### src/rtl/median_pkg.sv
// Shared sample width and sample type for the five-tap median filter.
package median_pkg;
    localparam int DATA_W = 8;
    typedef logic [DATA_W-1:0] sample_t;
endpackage

### src/rtl/median5_filter_cmp_swap.sv
// Unsigned compare-and-swap cell: the smaller value goes to lo, the larger to hi.
module cmp_swap
    import median_pkg::*;
#(
    parameter int W = DATA_W
) (
    input  logic [W-1:0] a,
    input  logic [W-1:0] b,
    output logic [W-1:0] lo,
    output logic [W-1:0] hi
);
    always_comb begin
        lo = a;
        hi = b;
        if (a > b) begin
            lo = b;
            hi = a;
        end
    end
endmodule

### src/rtl/median5_filter.sv
// Five-tap median filter: a 7-comparator network feeding one output register
// that is cleared asynchronously by rst_n.
module median5_filter #(
    parameter int DATA_W = median_pkg::DATA_W
) (
    input  logic              clk,
    input  logic              rst_n,
    input  logic [DATA_W-1:0] distortedInputm4,
    input  logic [DATA_W-1:0] distortedInputm3,
    input  logic [DATA_W-1:0] distortedInputm2,
    input  logic [DATA_W-1:0] distortedInputm1,
    input  logic [DATA_W-1:0] distortedInput,
    output logic [DATA_W-1:0] filteredOutput
);
    logic [DATA_W-1:0] ab_lo, ab_hi, de_lo, de_hi;
    logic [DATA_W-1:0] disc_min, lo4, hi4, disc_max;
    logic [DATA_W-1:0] p_lo, p_hi, t_lo, t_hi, fin_lo, med;
    logic [DATA_W-1:0] filtered_q, filtered_d;

    // a=m4, b=m3, c=m2, d=m1, e=n
    cmp_swap #(.W(DATA_W)) u_ab (.a(distortedInputm4), .b(distortedInputm3), .lo(ab_lo), .hi(ab_hi));
    cmp_swap #(.W(DATA_W)) u_de (.a(distortedInputm1), .b(distortedInput),   .lo(de_lo), .hi(de_hi));

    // The min and max of {a,b,d,e} cannot be the median of five; drop them.
    cmp_swap #(.W(DATA_W)) u_lo (.a(ab_lo), .b(de_lo), .lo(disc_min), .hi(lo4));
    cmp_swap #(.W(DATA_W)) u_hi (.a(ab_hi), .b(de_hi), .lo(hi4), .hi(disc_max));

    // Median of {lo4, hi4, c} = max(min pair, min(max pair, c)).
    cmp_swap #(.W(DATA_W)) u_pr (.a(lo4), .b(hi4), .lo(p_lo), .hi(p_hi));
    cmp_swap #(.W(DATA_W)) u_tc (.a(p_hi), .b(distortedInputm2), .lo(t_lo), .hi(t_hi));
    cmp_swap #(.W(DATA_W)) u_md (.a(p_lo), .b(t_lo), .lo(fin_lo), .hi(med));

    always_comb begin
        filtered_d = med;
    end

    always_ff @(posedge clk or negedge rst_n) begin
        if (!rst_n) begin
            filtered_q <= '0;
        end else begin
            filtered_q <= filtered_d;
        end
    end

    assign filteredOutput = filtered_q;

    // Every discarded value must bracket the chosen median.
    always @(posedge clk) begin
        if (rst_n) begin
            assert (disc_min <= med && fin_lo <= med && med <= t_hi && med <= disc_max);
        end
    end
endmodule

### config.mk
export PLATFORM = ihp-sg13g2
export DESIGN_NAME = median5_filter
export DESIGN_NICKNAME = d
export VERILOG_FILES = /design/src/rtl/median_pkg.sv /design/src/rtl/median5_filter_cmp_swap.sv /design/src/rtl/median5_filter.sv
export SDC_FILE = /design/constraint.sdc
export NUM_CORES = 1
export LEC_CHECK = 0
export BUFFER_PORTS_ARGS = -buffer_cell sg13g2_buf_2
export CAP_MARGIN = 0
export CORE_UTILIZATION = 58
export DETAILED_ROUTE_END_ITERATION = 6
export PLACE_DENSITY = 0.84
export RECOVER_POWER = 25
export SLEW_MARGIN = 10
export SYNTH_ARGS = -nofsm -noshare
export SYNTH_HDL_FRONTEND = slang
export SYNTH_SLANG_ARGS = --single-unit
### constraint.sdc
create_clock -name clk -period 5.55 [get_ports clk]
set_input_delay 1.11 -clock clk [delete_from_list [all_inputs] [get_ports clk]]
set_output_delay 1.11 -clock clk [all_outputs]
set_load 0.02 [all_outputs]
[After elaboration in Yosys (flattened, before gate mapping)]
Cells that the tools add are included.
Word-level totals
  bits in registers: 8
  word-level logic and storage cells: 18
  output and inout bits: 8
Cells by class
  magnitude comparators: 7
  muxes and demuxes: 10
Operators with widths (number)
  8-bit 2-to-1 mux: 10
  8-bit greater-than comparator: 7

[Longest topological paths before layout]
Gate-level depths: netlist of run 1.
  depth after elaboration: 10
  mapped depth: 35
  mapped depth without buffers: 24

[Cells and area by module]
A second synthesis of run 1 with hierarchy kept.
Unflattened totals
  cell total of the unflattened synthesis: 365
  area total of the unflattened synthesis: 5002.3 sq um
By module, submodules not included
  cmp_swap: cells each 51, area an instance 658.6 sq um, instances 7
  median5_filter: cells each 8, area an instance 391.9 sq um, instances 1

[Least setup slack after synthesis of run 1]
No wires, ideal clock.
  kind: input to register
  from: input distortedInputm3[7]
  to: register filtered_q[0], in the netlist filteredOutput[0]
  path slack: 270 ps
  data arrival time: 5144 ps
  cell stages on the path: 32
  setup time: 136 ps
  path buffers: 8
  cells stage by stage: buf_8 > xnor2_1 > and4_1 > and2_1 > a221oi_1 > buf_4 > mux2_2 > and3_2 > nor4_2 > nand3b_1 > buf_2 > and3_2 > buf_2 > or4_1 > a221oi_1 > buf_1 > nand2b_1 > nor2b_1 > a22oi_1 > and2_1 > buf_8 > buf_4 > nor4_1 > nor4_1 > a221oi_1 > nand3_1 > a21o_1 > buf_4 > a221oi_1 > o21ai_1 > o21ai_1 > a221oi_1
On the way
  cells in the longest elaborated chain, start to end: 10
  elaborated cells between the ends (all ways): 14
  those cells by class: 6 x order compare; 8 x mux
RTL lines
  start, declared: line median5_filter.sv:9  | input logic [DATA_W-1:0] distortedInputm3,
  8-bit greater-than comparator: line median5_filter_cmp_swap.sv:15  | if (a > b) begin
  8-bit 2-to-1 mux: line median5_filter_cmp_swap.sv:15
  8-bit greater-than comparator: line median5_filter_cmp_swap.sv:15
  8-bit 2-to-1 mux: line median5_filter_cmp_swap.sv:15
  8-bit greater-than comparator: line median5_filter_cmp_swap.sv:15
  8-bit 2-to-1 mux: line median5_filter_cmp_swap.sv:15
  8-bit greater-than comparator: line median5_filter_cmp_swap.sv:15
  8-bit 2-to-1 mux: line median5_filter_cmp_swap.sv:15
  8-bit greater-than comparator: line median5_filter_cmp_swap.sv:15
  8-bit 2-to-1 mux (*): line median5_filter_cmp_swap.sv:15
  named net filtered_d[0]: line median5_filter.sv:18  | logic [DATA_W-1:0] filtered_q, filtered_d;
  end signal, assigned: line median5_filter.sv:41  | filtered_q <= filtered_d;
  end, declared: line median5_filter.sv:18
Mark *: on every way through the listed nets, which the timed path passes. The rest lies on a longest branch.

[Final worst setup path of run 1]
  from: input distortedInputm3[4]
  to: register filtered_q[0], in the netlist filteredOutput[0]
The elaborated chain is that of the path after synthesis.

==> results of run 1 <==
## layout make-up
type                       instances  area, um2
sequential                         8        392
timing repair buffer             190       1680
inverter                          39        216
clock buffer                       3       43.5
fill                             581       3660
multi-input combinational        570       6220
## what timing repair did
action | CTS | global route
gates resized for setup | 2 | 48
setup buffers | 4 | 77
pin swaps | 4 | 73
gates cloned | 0 | 0
setup endpoints to repair | 7 | 7
## tightest hold or removal path, stage by stage
cell	delay, ns
buf_2	0.09
nor3_1	0.06
a221oi_1	0.06
## placed cells by master (no fill, tap or decap), drive strengths merged
master and instances:
or4 7, and2 24, xnor2 29, o21ai 68, or2 12, or3 6, a21o 23, nor2 62
xor2 2, nand3b 10, inv 39, a21oi 48, nand2 59, a22oi 16, dfrbpq 8, buf 193
and3 5, nand2b 14, nor4 14, nor3 26, nor2b 9, a221oi 42, and4 14, mux2 31
nand4 20, nand3 29
## logic make-up after synthesis
| kind of cell | share of synthesized area |
|---|---|
| and+or+nand+nor | 0.405 |
| AOI/OAI and AO/OA | 0.297 |
| DFF | 0.0542 |
| xor gates and xnor gates | 0.0622 |
| muxes | 0.0780 |
| buffers and inverters | 0.104 |
## per-stage QoR
| stage | TNS, ns | area, um2 | util | total power, mW | std cells |
|---|---|---|---|---|---|
| 2_1_floorplan | 0 | 7240 | - | 0.853 | 668 |
| 6_report | -1.30 | 8550 | 0.700 | 1.32 | 810 |
| 3_3_place_gp | -0.0398 | 7660 | 0.628 | 1.03 | 730 |
| 4_1_cts | 0 | 7750 | 0.635 | 1.12 | 737 |
| 5_1_grt | -3.13 | 8550 | 0.700 | 1.40 | 810 |
| 3_5_place_dp | -1.60 | 7660 | 0.628 | 1.07 | 730 |
## routing by layer
layer / part of all wire / GRT usage / vias to the layer above
Metal5: 0.0021 / 0 / -
Metal2: 0.44 / 0.324 / 2816
Metal4: 0.19 / 0.0219 / 16
Metal1: - / - / 2744
Metal3: 0.37 / 0.160 / 691
## final timing paths
| path | slack (ns) | endpoint | cells past startpoint |
|---|---|---|---|
| setup / recovery | -0.22 | filteredOutput[0] | 34 |
| hold / removal | 1.23 | filteredOutput[4] | 3 |
| max in group asynchronous | 4.23 | filteredOutput[4] | 1 |
| min in group asynchronous | 1.30 | filteredOutput[6] | 1 |
## power by group through the flow
stage | Combinational [mW] | Sequential (mW) | Clock [mW]
2_1_floorplan | 0.711 | 0.142 | 0
3_3_place_gp | 0.901 | 0.126 | 0
3_5_place_dp | 0.945 | 0.127 | 0
4_1_cts | 0.957 | 0.126 | 0.0328
5_1_grt | 1.24 | 0.128 | 0.0350
6_report | 1.16 | 0.127 | 0.0327
==> metrics, run 1 <==
result of the run complete, but fails checks; failing checks negative setup slack; Fin Hold WS 1.23 ns; ANT cells 0; first-pass GRT wire length 31.5 mm; largest stage delay on the critical path 0.23 ns; Seq/Total Area, Yosys 0.0542; wire length per cell 27.7 um; Post-Syn Instances 668; Area Growth Syn to Fin 18.1%; Metal4 wire len 4.23 mm; vias in the first global route 5,038; Yosys top cell area share 0.0852; top cells by count, synth o21ai_1, nor2_1, nand2_1, a21oi_1, a221oi_1; Comb pwr share 0.879; n_taps 0; dpl ws -0.259 ns; main area contributors after synthesis o21ai_1, a221oi_1, mux2_1; syn_nets 710; net load switching power 0.695 mW; Sw Ratio 0.526; FF+latch count, synth 8; Least-Margin Pin Slew 0.405 ns; post-route ant nets 0; TritonCTS clock tree built; Synth area leader o21ai_1; final hold viol count 0; clock slew at reported path FFs 0.03 ns; Pleak 287 nW; largest net degree at the start of global routing 9; Core Rows 29; Metal3 routed WL 8.37 mm; Setup crit end kind flop; Core Area 12,200 um2; Die W 147 um; Pwr Density 155 nW/um2; Slew Limit Fails 0; fin nets 854; Global Route Usage Sum 0.121; CTS buffer count 3; total I/O pin count 50; Starting Density 0.593; via count 6,267; final worst-path cycle share 1.04; Hold Crit Class primary input to flop; Crit Path Class primary input to flop; Die Y 147 um; DR DRC count 0; Arr. time, crit path 5.79 ns; share of layout cells above drive strength 1 0.160; Tmin final 5.77 ns; Clk pwr share 0.025; Reg power frac 0.096; CTS H-tree lvls 1; slew margin rel. 0.839; setup ws final -0.219 ns; via/cell ratio 7.74; critical path peak fanout 7; DPL Wire Length 16.9 mm; Yosys cell types 38; HP Start distortedInputm2[4]; Worst Path Required 5.57 ns; cell mode on critical path a221oi_1; CP Launch Type primary input; Crit path max-delay family compound AO/OA/AOI/OAI gates; IR drop worst, VDD 0.00468 V; initial antenna violation count 0; WL final 22.4 mm; Internal Pwr Total 0.625 mW; synth warn 1; final setup fails 7; Final Wtd Congestion 0.581; Worst Setup SP distortedInputm3[4]; Syn Area/Cell 10.8 um2; Synth Flop Type dfrbpq_1; Synth Cell Area 7240 um2; max-fanout violation count 0; clock sink total 8; Buffers & Inverters on Critical Path 11; RSZ-0062 raised after global routing yes; CTS root buf buf_4; Max-Cap Viols 0; CTS max path bufs 2; DR pass1 iterations 5; IO buf count 49; WL Metal2 9.76 mm; top-count cell post-synth o21ai_1; die area 21,500 um2; max reg flops 8; FMAX 173 MHz; hold_buf cts 0; Critical Path Slowest Stage Cell a221oi_1; DRT iter0 DRCs 811; Remaining Overflow, GRT 0
(Power assumes the default switching activity.)
==> inputs of run 2 (changes only) <==
TNS_END_PERCENT = 50   (was not set)
==> metrics, run 2 (synthesis results as in run 1) <==
result of the run complete, but fails checks; failing checks negative setup slack; WL final 22.8 mm (+1.9%); CTS root buf buf_4; critical path peak fanout 7 (unchanged); fin nets 855 (+0.12%); initial antenna violation count 0 (unchanged); Tmin final 5.77 ns (+0.00447 ns); Pwr Density 156 nW/um2 (+1.2%); RSZ-0062 raised after global routing yes; die area 21,500 um2 (unchanged); Starting Density 0.593 (unchanged); max reg flops 8 (unchanged); total I/O pin count 50 (unchanged); first-pass GRT wire length 31.5 mm (unchanged); Final Wtd Congestion 0.581 (unchanged); ANT cells 0 (unchanged); Die W 147 um (unchanged); Hold Crit Class primary input to flop; total power 1.34 mW (+1.2%); setup ws final -0.224 ns (-0.00447 ns); final setup fails 7 (unchanged); DR pass1 iterations 5 (unchanged); WL Metal2 9.73 mm (-0.34%); Global Route Usage Sum 0.121 (unchanged); DPL Wire Length 16.9 mm (unchanged); wire length per cell 28.2 um (+1.8%); Crit Path Class primary input to flop; Critical Path Slowest Stage Cell a221oi_1; share of layout cells above drive strength 1 0.160 (-0.000198); final worst-path cycle share 1.04 (about the same); FMAX 173 MHz (about the same); clock slew at reported path FFs 0.03 ns (about the same); clock sink total 8 (unchanged); hold_buf cts 0 (unchanged); DR DRC count 0 (unchanged); n_taps 0 (unchanged); number of cells on the worst hold path 3 (unchanged); Remaining Overflow, GRT 0 (unchanged); CTS max path bufs 2 (unchanged); post-route ant nets 0 (unchanged); Worst Path Required 5.57 ns (about the same); IR drop worst, VDD 0.00416 V (-11%); Slew Limit Fails 0 (unchanged); TritonCTS clock tree built; via count 6,302 (+0.56%); Die Y 147 um (unchanged); DRT iter0 DRCs 831 (+2.5%); Metal3 routed WL 8.49 mm (+1.5%); most frequent cells in the layout buf_1, o21ai_1, buf_2, nor2_1, nand2_1; commonest non-fill, non-tap cell in the layout buf_1; dpl ws -0.259 ns (unchanged); Pleak 286 nW (-0.10%); Setup crit end kind flop; Core Rows 29 (unchanged); max-fanout violation count 0 (unchanged); CTS buffer count 3 (unchanged); largest net degree at the start of global routing 9 (unchanged); final hold viol count 0 (unchanged); Max-Cap Viols 0 (unchanged); Arr. time, crit path 5.80 ns (about the same); cell mode on critical path a221oi_1; CTS H-tree lvls 1 (unchanged); slew margin rel. 0.841 (+0.00224); fin util 0.701 (about the same); largest stage delay on the critical path 0.23 ns (about the same); via/cell ratio 7.77 (+0.43%); Least-Margin Pin Slew 0.399 ns (-0.00561 ns); IO buf count 49 (unchanged); Core Area 12,200 um2 (unchanged); Top Layer Used Metal5; vias in the first global route 5,038 (unchanged); Metal4 wire len 4.59 mm (+8.5%); Area Growth Syn to Fin 18.2% (about the same); CP Launch Type primary input
run 2: cell count changes in the layout (fill, tap and decap cells not counted):
cell and delta:
buf_1 +1
run 2: repair_timing:
action,4_1_cts,5_1_grt
setup endpoints to repair,7,7
pin swaps,4,73
hold endpoints to repair,0,0
gates resized for setup,2,48
setup buffers,4,77
run 2: final cells by class:
class	count	area (um2)
multi-input combinational	570	6220
fill	584	3650
timing repair buffer	191	1690
sequential	8	392
inverter	39	216
clock buffer	3	43.5
run 2: critical path: cells and delay by family:
kind / cells / cell delay [ns]
AOI/OAI and AO/OA: 15 / 2.08
buffers and inverters: 11 / 1.26
and+or+nand+nor: 8 / 1.35
run 2: metrics by stage:
| stage | TNS, ns | std cells | cell area [um2] | hold WS (ns) |
|---|---|---|---|---|
| after floorplan | 0 | 668 | 7240 | 1.21 |
| after detailed placement | -1.60 | 730 | 7660 | 1.35 |
| after global routing | -3.26 | 811 | 8550 | 1.24 |
| final | -1.40 | 811 | 8550 | 1.24 |
| after global placement | -0.0398 | 730 | 7660 | 1.35 |
| after CTS | 0 | 737 | 7750 | 1.20 |
run 2: where the power goes:
| group | internal (mW) | switching [mW] |
|---|---|---|
| registers | 0.122 | 0.00461 |
| logic | 0.486 | 0.691 |
| clock network | 0.0198 | 0.0135 |
run 2: worst paths after layout:
path	from	end	slack, ns
min	distortedInputm2[4]	filteredOutput[4]	1.24
max	distortedInputm3[4]	filteredOutput[4]	-0.22
max in group asynchronous	rst_n	filteredOutput[4]	4.22
min in group asynchronous	rst_n	filteredOutput[2]	1.30
run 2: routing by layer:
layer	vias to the layer above	GRT usage
Metal3	753	0.160
Metal4	9	0.0219
Metal5	-	0
Metal1	2747	-
Metal2	2793	0.324
